--- config.mk ---
export PLATFORM = asap7
export DESIGN_NAME = gtfraw_vnc_freq_monitor_ctrl
export DESIGN_NICKNAME = d
export VERILOG_FILES = /design/src/rtl/gtfraw_vnc_freq_mon_pkg.sv /design/src/rtl/gtfraw_vnc_period_timer.sv /design/src/rtl/gtfraw_vnc_freq_monitor_ctrl.sv
export SDC_FILE = /design/constraint.sdc
export NUM_CORES = 1
export LEC_CHECK = 0
export BUFFER_PORTS_ARGS = -buffer_cell BUFx2_ASAP7_75t_R
export CORE_MARGIN = 3
export CORE_UTILIZATION = 32
export CORNER = BC
export CTS_BUF_LIST = BUFx4_ASAP7_75t_R BUFx8_ASAP7_75t_R BUFx16f_ASAP7_75t_R
export DETAILED_ROUTE_END_ITERATION = 7
export SKIP_CTS_REPAIR_TIMING = 1
export SLEW_MARGIN = 5
export SYNTH_ARGS = -nofsm -noshare
export SYNTH_HDL_FRONTEND = slang
export SYNTH_SLANG_ARGS = --single-unit
--- constraint.sdc ---
# times in ps, capacitances in fF
create_clock -name clk -period 780 [get_ports clk]
set_clock_uncertainty 15 [all_clocks]
set_input_delay 78 -clock clk [delete_from_list [all_inputs] [get_ports clk]]
set_output_delay 78 -clock clk [all_outputs]
set_load 1 [all_outputs]
--- src/rtl/gtfraw_vnc_freq_mon_pkg.sv ---
// Shared types and helpers for the gtfraw_vnc frequency monitor controller.
package gtfraw_vnc_freq_mon_pkg;

    localparam int CNT_W = 32;

    typedef enum logic [2:0] {
        IDLE,
        WAIT_EDGE,
        SETTLE,
        SELECT,
        CAPTURE
    } state_t;

    // Mux select width: at least one bit even for a single channel.
    function automatic int sel_w(input int n);
        return (n <= 2) ? 1 : $clog2(n);
    endfunction

endpackage

--- src/rtl/gtfraw_vnc_period_timer.sv ---
// Free-running measurement period counter; tc marks the last tick of each period.
module gtfraw_vnc_period_timer #(
    parameter int PERIOD_TICKS = 100_000_000
) (
    input  logic clk,
    input  logic reset,
    input  logic enable,
    output logic tc
);

    localparam int TW = $clog2(PERIOD_TICKS + 1);

    logic [TW-1:0] count;

    assign tc = enable && (count == TW'(PERIOD_TICKS - 1));

    // Count 0..PERIOD_TICKS-1 while enabled, hold at 0 otherwise.
    always_ff @(posedge clk or posedge reset) begin
        if (reset) begin
            count <= '0;
        end else if (!enable || tc) begin
            count <= '0;
        end else begin
            count <= count + 1'b1;
        end
    end

endmodule

--- src/rtl/gtfraw_vnc_freq_monitor_ctrl.sv ---
// Scheduler for a bank of clock counters: toggles the shared one-second edge,
// waits for the counters to settle, reads each through an external mux and
// checks the reading against a per-channel window with sticky alarms.
module gtfraw_vnc_freq_monitor_ctrl
    import gtfraw_vnc_freq_mon_pkg::*;
#(
    parameter int NUM_CLKS         = 4,
    parameter int PERIOD_TICKS     = 100_000_000,
    parameter int SETTLE_CYCLES    = 64,
    parameter int SEL_WAIT         = 2,
    parameter bit SKIP_PARAM_CHECK = 1'b0
) (
    input  logic                          clk,
    input  logic                          reset,
    input  logic                          enable,
    input  logic                          alarm_clr,
    input  logic [NUM_CLKS*CNT_W-1:0]     exp_min,
    input  logic [NUM_CLKS*CNT_W-1:0]     exp_max,
    input  logic [CNT_W-1:0]              cnt_value,
    output logic                          one_second_edge,
    output logic [sel_w(NUM_CLKS)-1:0]    cnt_sel,
    output logic [NUM_CLKS*CNT_W-1:0]     freq_snap,
    output logic [NUM_CLKS-1:0]           alarm,
    output logic                          overrun,
    output logic                          meas_done,
    output logic                          busy
);

    localparam int SW = sel_w(NUM_CLKS);

    if (!SKIP_PARAM_CHECK &&
        PERIOD_TICKS <= SETTLE_CYCLES + NUM_CLKS * (SEL_WAIT + 1) + 2) begin : g_bad_period
        $error("PERIOD_TICKS too short for the read sequence");
    end
    if (NUM_CLKS < 1 || NUM_CLKS > 16) begin : g_bad_num_clks
        $error("NUM_CLKS must be within 1..16");
    end

    state_t                      state, state_nxt;
    logic                        first, first_nxt;
    logic [SW-1:0]               ch, ch_nxt;
    logic [31:0]                 wait_cnt, wait_nxt;
    logic                        edge_nxt;
    logic [NUM_CLKS*CNT_W-1:0]   snap_nxt;
    logic [NUM_CLKS-1:0]         alarm_set;
    logic                        ovr_set;
    logic                        done_nxt;
    logic [CNT_W-1:0]            cur_min, cur_max;
    logic                        tc;

    gtfraw_vnc_period_timer #(
        .PERIOD_TICKS(PERIOD_TICKS)
    ) u_timer (
        .clk    (clk),
        .reset  (reset),
        .enable (enable),
        .tc     (tc)
    );

    assign busy    = (state == SETTLE) || (state == SELECT) || (state == CAPTURE);
    assign cnt_sel = ch;

    // State and datapath registers.
    always_ff @(posedge clk or posedge reset) begin
        if (reset) begin
            state           <= IDLE;
            first           <= 1'b1;
            ch              <= '0;
            wait_cnt        <= '0;
            one_second_edge <= 1'b0;
            freq_snap       <= '0;
            alarm           <= '0;
            overrun         <= 1'b0;
            meas_done       <= 1'b0;
        end else begin
            state           <= state_nxt;
            first           <= first_nxt;
            ch              <= ch_nxt;
            wait_cnt        <= wait_nxt;
            one_second_edge <= edge_nxt;
            freq_snap       <= snap_nxt;
            alarm           <= (alarm & ~{NUM_CLKS{alarm_clr}}) | alarm_set;
            overrun         <= (overrun & ~alarm_clr) | ovr_set;
            meas_done       <= done_nxt;
        end
    end

    // Next-state, capture and window compare.
    always_comb begin
        state_nxt = state;
        first_nxt = first;
        ch_nxt    = ch;
        wait_nxt  = '0;
        snap_nxt  = freq_snap;
        alarm_set = '0;
        ovr_set   = 1'b0;
        done_nxt  = 1'b0;
        edge_nxt  = one_second_edge ^ tc;
        cur_min   = exp_min[CNT_W*int'(ch) +: CNT_W];
        cur_max   = exp_max[CNT_W*int'(ch) +: CNT_W];

        if (!enable) begin
            state_nxt = IDLE;
            first_nxt = 1'b1;
        end else if (tc && busy) begin
            // Period ended mid-sequence: restart reading against the new edge.
            ovr_set   = 1'b1;
            state_nxt = SETTLE;
            ch_nxt    = '0;
        end else begin
            case (state)
                IDLE: state_nxt = WAIT_EDGE;
                WAIT_EDGE: begin
                    if (tc) begin
                        if (first) begin
                            first_nxt = 1'b0;
                        end else begin
                            state_nxt = SETTLE;
                            ch_nxt    = '0;
                        end
                    end
                end
                SETTLE: begin
                    if (wait_cnt == 32'(SETTLE_CYCLES - 1)) begin
                        state_nxt = SELECT;
                    end else begin
                        wait_nxt = wait_cnt + 32'd1;
                    end
                end
                SELECT: begin
                    if (wait_cnt == 32'(SEL_WAIT - 1)) begin
                        state_nxt = CAPTURE;
                    end else begin
                        wait_nxt = wait_cnt + 32'd1;
                    end
                end
                CAPTURE: begin
                    snap_nxt[CNT_W*int'(ch) +: CNT_W] = cnt_value;
                    if (cnt_value < cur_min || cnt_value > cur_max) begin
                        alarm_set[ch] = 1'b1;
                    end
                    if (ch == SW'(NUM_CLKS - 1)) begin
                        done_nxt  = 1'b1;
                        state_nxt = WAIT_EDGE;
                    end else begin
                        ch_nxt    = ch + 1'b1;
                        state_nxt = SELECT;
                    end
                end
                default: state_nxt = IDLE;
            endcase
        end
    end

endmodule

Word level (Yosys, flattened, before mapping)
Cells that the tools add are included.
{"block": "totals", "output_inout_bits": 138, "in_bits": 292, "reg_bits": 200, "elab_cells": 98}
{"block": "op_classes", "n_eq_ne": 18, "mux": 36, "magnitude_cmp": 4, "addsub": 4, "shifts": 4, "reduce_logical": 14, "bitwise_logic": 8}
{"cell": "$shiftx A128 B8 Y32", "count": 2}
{"cell": "$bwmux W128", "count": 1}
{"cell": "$mux W32", "count": 4}
{"cell": "$shift A32 B33 Y128 const A", "count": 1}
{"cell": "$shiftx A32 B33 Y128", "count": 1}
{"cell": "$pmux W32 S2", "count": 1}
{"cell": "$neg A7 Y33", "count": 1}
{"cell": "$add A32 B1 Y32 const B", "count": 1}
{"cell": "$eq A32 B1 Y1 const B", "count": 1}
{"cell": "$eq A32 B6 Y1 const B", "count": 1}
{"cell": "$gt A32 B32 Y1", "count": 1}
{"cell": "$lt A32 B32 Y1", "count": 1}
{"cell": "$add A27 B1 Y27 const B", "count": 1}
{"cell": "$eq A27 B27 Y1 const B", "count": 1}
{"cell": "$mux W27", "count": 1}
{"cell": "$mux W3", "count": 6}
{"cell": "$mux W4", "count": 4}
{"cell": "$pmux W3 S5", "count": 1}
{"cell": "$mux W1", "count": 11}
{"cell": "$mux W2", "count": 5}
{"cell": "$ne A3 B3 Y1 const B", "count": 3}
{"cell": "$ne A4 B2 Y1 const B", "count": 2}
{"cell": "$ne A4 B4 Y1 const B", "count": 2}
{"cell": "$eq A3 B2 Y1 const B", "count": 2}
{"cell": "25 further kinds", "count": 33}

Logic depth before layout (Yosys ltp)
Gate-level depths: netlist of the first run.
{"block": "logic_depth", "word_depth": 9, "ltp_mapped": 14, "depth_no_buf": 10}

Hierarchy
A second synthesis of the first run with hierarchy kept.
{"block": "unflattened", "cells_unflattened": 1570, "hier_area_um2": 197.136}
{"module": "gtfraw_vnc_freq_monitor_ctrl", "seq_area_each_um2": 65.581, "instances": 1, "cells_per_inst": 1430, "area_each_um2": 175.762}
{"module": "gtfraw_vnc_period_timer", "seq_area_each_um2": 10.235, "instances": 1, "cells_per_inst": 140, "area_each_um2": 21.374}

Worst setup path after synthesis of the first run
No wires, ideal clock.
{"block": "synth_timing", "path_type": "register to register", "startpoint": "reg wait_cnt[0]", "endpoint": "reg wait_cnt[31]", "path_slack_ps": 381.7, "period_less_slack_ps": 398.3, "path_stages_with_launch": 11, "t_required_ps": 750.2, "arrival_ps": 368.5, "setup_ps": 14.8, "path_buffers": 0, "cell_sequence": "DFFASRHQNx1 > OR5x1 > OR5x1 > OR4x2 > OR4x2 > OR3x2 > OR4x2 > OR4x2 > OR2x6 > OAI21x1 > AND3x2"}
{"block": "synth_via", "elab_chain_len": 5, "word_cells_on_any_way": 8, "cone_classes": "add/sub: 1; eq/ne: 2; mux: 5"}
{"item": "from (decl)", "line": "gtfraw_vnc_freq_monitor_ctrl.sv:42", "source": "logic [31:0] wait_cnt, wait_nxt;"}
{"item": "from (signal assigned)", "line": "gtfraw_vnc_freq_monitor_ctrl.sv:79", "source": "wait_cnt <= wait_nxt;"}
{"item": "$add A32 B1 Y32 (tied with other cells)", "line": "gtfraw_vnc_freq_monitor_ctrl.sv:127, gtfraw_vnc_freq_monitor_ctrl.sv:134"}
{"item": "$mux W32 (on tied branches)", "line": "gtfraw_vnc_freq_monitor_ctrl.sv:131, gtfraw_vnc_freq_monitor_ctrl.sv:124"}
{"item": "$pmux W32 S2 *", "line": "gtfraw_vnc_freq_monitor_ctrl.sv:111", "source": "case (state)"}
{"item": "$mux W32 *", "line": "gtfraw_vnc_freq_monitor_ctrl.sv:105", "source": "end else if (tc && busy) begin"}
{"item": "$mux W32 *", "line": "gtfraw_vnc_freq_monitor_ctrl.sv:102", "source": "if (!enable) begin"}
{"item": "via wait_nxt[31]", "line": "gtfraw_vnc_freq_monitor_ctrl.sv:42"}
Mark *: on every way through the listed nets, which the timed path passes. The rest lies on a longest branch.
A chain may end at the register's enable or synchronous reset.

Worst setup path in the final report of the first run
{"block": "layout_timing", "startpoint": "reg u_timer.count[0]", "endpoint": "reg freq_snap[56]"}
{"block": "layout_via", "elab_chain_len": 5}
{"item": "from (decl)", "line": "gtfraw_vnc_period_timer.sv:13", "source": "logic [TW-1:0] count;"}
{"item": "from (signal assigned)", "line": "gtfraw_vnc_period_timer.sv:24", "source": "count <= count + 1'b1;"}
{"item": "$eq A27 B27 Y1", "line": "gtfraw_vnc_period_timer.sv:15", "source": "assign tc = enable && (count == TW'(PERIOD_TICKS - 1));"}
{"item": "$logic_and A1 B1 Y1", "line": "gtfraw_vnc_period_timer.sv:15"}
{"item": "$logic_and A1 B1 Y1", "line": "gtfraw_vnc_freq_monitor_ctrl.sv:105"}
{"item": "$not A1 Y1 (no line)"}
{"item": "$reduce_and A3 Y1 (no line)"}
{"item": "to (signal assigned)", "line": "gtfraw_vnc_freq_monitor_ctrl.sv:81", "source": "freq_snap <= snap_nxt;"}
{"item": "to (decl)", "line": "gtfraw_vnc_freq_monitor_ctrl.sv:22", "source": "output logic [NUM_CLKS*CNT_W-1:0] freq_snap,"}
Every way passes these cells.

==> metrics.md, run 1 <==
| Metric | Value |
|---|---|
| Final WL | 6960 um |
| Sequential Power Share | 0.210 |
| Worst r2r dst | freq_snap[56]$_DFFE_PP0P_ |
| Core footprint | between 500 and 600 sq um |
| Combinational power share | 0.520 |
| Netlist cell types | 41 |
| Top_reg_cell synth | DFFASRHQNx1 |
| Synth Register Bits | 200 |
| Switching power | around 600 uW |
| Die Ht | 30.6 um |
| Register area share after synthesis | 0.393 |
| Reg-to-Reg Start | u_timer.count[0]$_DFF_PP0_ |
| Worst setup SP type | register |
| PD cells | 6370 mW/mm^2 |
| Fillcell total | 3156 |
| Most frequent cells in the layout | BUFx2, INVx1, AO21x1 |
| Syn_area_per_cell | roughly 0.13 sq um |
| Antenna Violating Nets Remaining | 0 |
| First-pass GRT wire length | 9690 um |
| Critical-path cell list | OR5x1 > OR3x1 > NOR2x1 > AND3x1 > NOR2x1 > AND4x1 > INVx1 > AO21x1 |
| Vias in the first global route | 14800 |
| Latest clock arrival within the worst-skew pair | about 66 ps |
| Min-delay src | alarm_clr |
| Post-DP HPWL | roughly 5500 um |
| Vias per cell | 7.32 |
| VDD IR-drop max | roughly 3100 uV |
| Worst R2R Setup Slack | around 220 ps |
| Root buffer cell | BUFx8 |
| Ports | 430 |
| P&R area growth vs syn | 24.6% |
| Hold Vio Cnt, Final | 0 |
| Clock Power Share | 0.270 |
| LEAKAGE | 0.135 uW |
| Largest net degree at the start of global routing | 151 |
| Pwr Total | about 1500 uW |
| Crit-path leading delay family | simple AND/OR/NAND/NOR gates |
| Initial Utilization | 0.324 |
| Max-slew headroom | 0.215 |
| Setup TNS | 0 ps |
| Util after Layout | 0.404 |
| Setup crit end kind | register |
| Crit path buf inv count | 1 |
| Drt initial violations | 296 |
| Num CTS Buffers | 17 |
| Most common library cell in the layout ignoring fill and taps | BUFx2 |
| Crit-path max cell delay | 138 ps |
| Synth Warn # | 1 |
| Mapped cell area | 193 sq um |
| DR DRC count | 0 |
| Fin cells | 2274 |
| Minimum clock period | 556 ps |
| Largest area contributor in the synthesized netlist | DFFASRHQNx1 |
| Routed len/inst | roughly 3.1 um |
| Setup CP Type | reg -> reg |
| Worst R2R Path Depth | 8 |
| Clock Tree Buf Depth | 2 |
| Slew Limit Fails | 0 |
| Min-Delay Path Class | in -> reg |
| CTS tree | built |
| Via Count | 16600 |
| Worst setup path end | freq_snap[56]$_DFFE_PP0P_ |
| Grt total ovfl | 0 |
| Clock transition at path regs | 13 ps |
| Row count | 90 |
| Share of the synthesized area in the top cell type | 0.393 |
| Top cells by area, synth | DFFASRHQNx1, AO21x1, AND2x2 |
| Slowest cell on the critical path | INVx1 |
| Int Power | approximately 920 uW |
| Final setup viols | 0 |
| Layout net count | 2373 |
| Final hold slack | 7.73 ps |
| WP data arrival | 584 ps |
| Status | finished, final reports clean |
| Share of layout cells above drive strength 1 | 0.398 |
| Crit-path most repeated cell | NOR2x1 |
| Clock sink count | 200 |
| Final worst-path cycle share | 0.713 |
| H-tree levels | 4 |
| GRT Total Usage | 0.0870 |
| Routability cong. | 0.573 |
| DR pass1 iterations | 5 |
| Synth Instances | approximately 1500 |
| Max-Cap Viols | 0 |
| CP startpoint | u_timer.count[0]$_DFF_PP0_ |
| Chip width | between 30 and 40 um |
| Max Clk Rate | approximately 1800 MHz |
| RSZ-0062 raised after global routing | no |
| Number of cells on the critical path | 8 |
| Net Sw Frac | 0.399 |
| Largest fanout on the critical path | 34 |
| Req. time, crit path | 808 ps |
| Synth async-reset ratio | 1.00 |
| Die Area | just over 900 sq um |
| Dpl cells | between 2000 and 2500 |
| # diodes | 0 |
| Port Buf Inserts | 429 |
| Worst-margin pin slew | 251 ps |
-- state kept, by name (all words and copies together) (netlist names) --
register,cells
wait_cnt,32
overrun,1
first,1
one_second_edge,1
cnt_sel,2
alarm,4
meas_done,1
freq_snap,128
u_timer.count,27
state,3
-- worst min path at each step --
stage | depth (start not counted) | to | slack, ps
after floorplan | 1 | overrun$_DFF_PP0_ | 22
after global placement | 1 | overrun$_DFF_PP0_ | 23
after detailed placement | 1 | overrun$_DFF_PP0_ | 24
after CTS | 2 | alarm[1]$_DFF_PP0_ | 11
after global routing | 2 | alarm[3]$_DFF_PP0_ | 4
final | 2 | alarm[3]$_DFF_PP0_ | 8
-- power by group through the flow --
stage | sequential, uW | clock (uW) | combinational (uW)
after floorplan | 326 | 0 | 627
after global placement | 327 | 0 | 790
after detailed placement | 328 | 0 | 794
after CTS | 322 | 416 | 796
after global routing | 323 | 431 | 835
final | 321 | 414 | 798
-- cells in the mapped netlist (5+ instances only) --
cell type,n
BUFx2,109
XNOR2x2,13
AOI21x1,25
AND2x2,128
AND4x1,19
AO21x1,202
NOR2x1,21
OR2x2,55
OR5x1,5
AO22x1,7
AND3x1,126
AO221x1,5
OA211x2,75
MAJx2,21
AND5x1,9
INVx1,228
AO32x1,5
XOR2x2,31
NAND2x1,118
OAI21x1,43
DFFASRHQNx1,200
OR3x1,32
OA21x2,14
-- kinds of logic after synthesis --
| family | Yosys count | synth area share |
|---|---|---|
| other cells | 1 | 0.000227 |
| fa+ha+maj | 21 | 0.0143 |
| xor+xnor | 44 | 0.0366 |
| simple gates | 533 | 0.249 |
| compound gates | 395 | 0.213 |
| buf+inv | 339 | 0.0940 |
| flops | 200 | 0.393 |
-- stage by stage --
stage / instance area, sq um / worst slack (ps)
2_1_floorplan: 202 / 169
3_3_place_gp: 231 / 234
3_5_place_dp: 231 / 225
4_1_cts: 240 / 223
5_1_grt: 241 / 198
6_report: 241 / 224
-- metal layers --
| layer | up-vias | wire length [um] | track usage |
|---|---|---|---|
| M1 | 5966 | - | - |
| M2 | 9154 | 2400 | 0.180 |
| M3 | 1224 | 2910 | 0.153 |
| M4 | 289 | 968 | 0.0477 |
| M5 | 4 | 673 | 0.0510 |
| M6 | 2 | 3 | 0 |
| M7 | - | 0 | 0 |
-- final cells by class --
class	instances	area (sq um)	share of cell area
tie	200	8.75	0.0364
tap	180	5.25	0.0218
inverter	228	10.0	0.0417
sequential	200	75.8	0.315
timing repair buffer	441	33.3	0.138
clock buffer	20	5.83	0.0242
multi-input combinational	993	99.0	0.412
clock inverter	12	2.60	0.0108
(Power assumes the default switching activity.)
==> inputs of run 2 (changes only) <==
clock period = 500 ps   (was 780 ps; I/O delays follow)
==> run 2 against run 1 <==
Sequential share of layout area about the same. Final area about the same. Maximum frequency increased by 33%. Die area unchanged. Critical path depth increased by 3. Count of clock-buffer cells in the layout decreased by 3. Critical path type unchanged. Largest cell class unchanged. Largest power group unchanged.
==> metrics.md, run 2 (synthesized netlist as in run 1, its figures left out) <==
| Metric | Value |
|---|---|
| Status | finished, final reports clean |
| Worst-margin pin slew | 190 ps (-60.7 ps) |
| Final setup viols | 0 (unchanged) |
| Reg-to-Reg Start | cnt_sel[0]$_DFFE_PP0P_ |
| Util after Layout | 0.404 (about the same) |
| Max-Cap Viols | 0 (unchanged) |
| Routability cong. | 0.558 (-2.7%) |
| Crit path buf inv count | 1 (unchanged) |
| Core footprint | 596 sq um (unchanged) |
| P&R area growth vs syn | 24.7% (about the same) |
| Most common library cell in the layout ignoring fill and taps | BUFx2 |
| Crit-path max cell delay | 58 ps (-79 ps) |
| CTS tree | built |
| Routed len/inst | 2.99 um (-2.4%) |
| LEAKAGE | 0.134 uW (-0.26%) |
| Via Count | 16300 (-1.9%) |
| Worst Hold End | freq_snap[1]$_DFFE_PP0P_ |
| Setup crit end kind | register |
| Max-slew headroom | 0.405 (+0.190) |
| Setup TNS | 0 ps (unchanged) |
| Layout net count | 2390 (+0.72%) |
| Num CTS Buffers | 17 (unchanged) |
| Min-delay src | cnt_value[1] |
| Max FFs per register | 128 (unchanged) |
| Slowest cell on the critical path | DFFASRHQNx1 |
| Worst setup SP type | register |
| First-pass GRT wire length | 9520 um (-1.7%) |
| Share of layout cells above drive strength 1 | 0.403 (+0.00485) |
| Root buffer cell | BUFx8 |
| Vias in the first global route | 14700 (-0.81%) |
| Post-DP HPWL | 5530 um (+0.32%) |
| Largest Register | freq_snap |
| DR DRC count | 0 (unchanged) |
| Minimum clock period | 417 ps (-139 ps) |
| Critical-path cell list | BUFx6f > NAND2x1 > OA211x2 > AO21x1 > XOR2x2 > OA211x2 > OA211x2 > OR3x1 > OA211x2 > OA22x2 > OAI22x1 |
| DR pass1 iterations | 4 (-1) |
| H-tree levels | 4 (unchanged) |
| Crit-path leading delay family | compound AO/OA/AOI/OAI gates |
| Vias per cell | 7.12 (-2.7%) |
| Worst r2r dst | alarm[0]$_DFF_PP0_ |
| Clock transition at path regs | 13 ps (about the same) |
| VDD IR-drop max | 3570 uV (+14%) |
| Antenna Violating Nets Remaining | 0 (unchanged) |
| Slew Limit Fails | 0 (unchanged) |
| Crit-path most repeated cell | OA211x2 |
| Ports | 430 (unchanged) |
| Final worst-path cycle share | 0.834 (+0.121) |
| Largest regs | freq_snap: 128 flops, wait_cnt: 32 flops, u_timer.count: 27 flops |
| Clock sink count | 200 (unchanged) |
| PD cells | 9690 mW/mm^2 (+52%) |
| Die Area | 934 sq um (unchanged) |
| Die Ht | 30.6 um (unchanged) |
| Largest net degree at the start of global routing | 108 (-28%) |
| Grt total ovfl | 0 (unchanged) |
| Setup CP Type | reg -> reg |
| RSZ-0062 raised after global routing | no |
| Worst R2R Path Depth | 11 (+3) |
| Fillcell total | 3135 (-0.67%) |
| Dpl cells | 2251 (+0.54%) |
| Final WL | 6850 um (-1.7%) |
| # diodes | 0 (unchanged) |
| Min-Delay Path Class | in -> reg |
| Worst R2R Setup Slack | 83 ps (-141 ps) |
| Clock Tree Buf Depth | 2 (unchanged) |
| GRT Total Usage | 0.0854 (-0.00155) |
| Hold Path Stages | 3 (+1) |
| Fin cells | 2291 (+0.75%) |
| Initial Utilization | 0.324 (unchanged) |
| Port Buf Inserts | 429 (unchanged) |
| WP data arrival | 447 ps (-138 ps) |
| Latest clock arrival within the worst-skew pair | 65 ps (about the same) |
| Chip width | 30.6 um (unchanged) |
| PnR worst setup slack | 83.0 ps (-141 ps) |
| Row count | 90 (unchanged) |
| Drt initial violations | 365 (+23%) |
| Hold Vio Cnt, Final | 0 (unchanged) |
| Max Clk Rate | 2400 MHz (+33%) |
| Pre-CTS WS | 88.5 ps (-137 ps) |
| Largest fanout on the critical path | 89 (+160%) |
| Req. time, crit path | 530 ps (-279 ps) |
| Pwr Total | 2330 uW (+52%) |
| Most frequent cells in the layout | BUFx2, INVx1, AO21x1 |
run 2: worst max path at each step:
stage	depth (start not counted)	slack, ps	from	end
CTS	10	87	wait_cnt[0]$_DFF_PP0_	wait_cnt[31]$_DFF_PP0_
global route	10	75	wait_cnt[0]$_DFF_PP0_	wait_cnt[31]$_DFF_PP0_
global placement	10	91	wait_cnt[0]$_DFF_PP0_	wait_cnt[31]$_DFF_PP0_
detailed placement	10	88	wait_cnt[0]$_DFF_PP0_	wait_cnt[31]$_DFF_PP0_
floorplan	10	102	wait_cnt[0]$_DFF_PP0_	wait_cnt[31]$_DFF_PP0_
finish	11	83	cnt_sel[0]$_DFFE_PP0P_	alarm[0]$_DFF_PP0_
run 2: worst reg2reg max path, delay by kind of cell, from the launching register on:
family                 cells  stage delay, ps
AND/OR/NAND/NOR            2             103
buffers and inverters      1              31
AO/OA/AOI/OAI              7             165
flip-flops                 1              58
XOR/XNOR                   1              25
run 2: cell type report:
| class | instances | area [sq um] | area share |
|---|---|---|---|
| Inverter | 228 | 10.0 | 0.0417 |
| Tap cell | 180 | 5.25 | 0.0218 |
| Multi-Input combinational cell | 993 | 99.0 | 0.412 |
| Sequential cell | 200 | 75.8 | 0.315 |
| Timing Repair Buffer | 458 | 34.0 | 0.141 |
| Tie cell | 200 | 8.75 | 0.0364 |
| Clock buffer | 17 | 5.31 | 0.0221 |
| Clock inverter | 15 | 2.43 | 0.0101 |
run 2: power by group:
part | internal, uW | total [uW] | switching [uW]
registers | 475 | 503 | 28.4
clock network | 330 | 608 | 278
logic | 589 | 1220 | 631
total | 1390 | 2330 | 937
run 2: per-layer routing:
layer / vias up / track usage / routed length (um)
M7: - / 0 / 0
M6: 0 / 0 / 0
M5: 2 / 0.0487 / 630
M4: 276 / 0.0545 / 1040
M3: 1158 / 0.145 / 2780
M2: 8883 / 0.177 / 2400
M1: 6000 / - / -
run 2: through the flow:
| stage | area (sq um) | hold WS (ps) |
|---|---|---|
| global route | 241 | 0.576 |
| detailed placement | 232 | 23.9 |
| finish | 241 | 2.69 |
| floorplan | 202 | 22.0 |
| global placement | 232 | 23.2 |
| CTS | 240 | -25.9 |
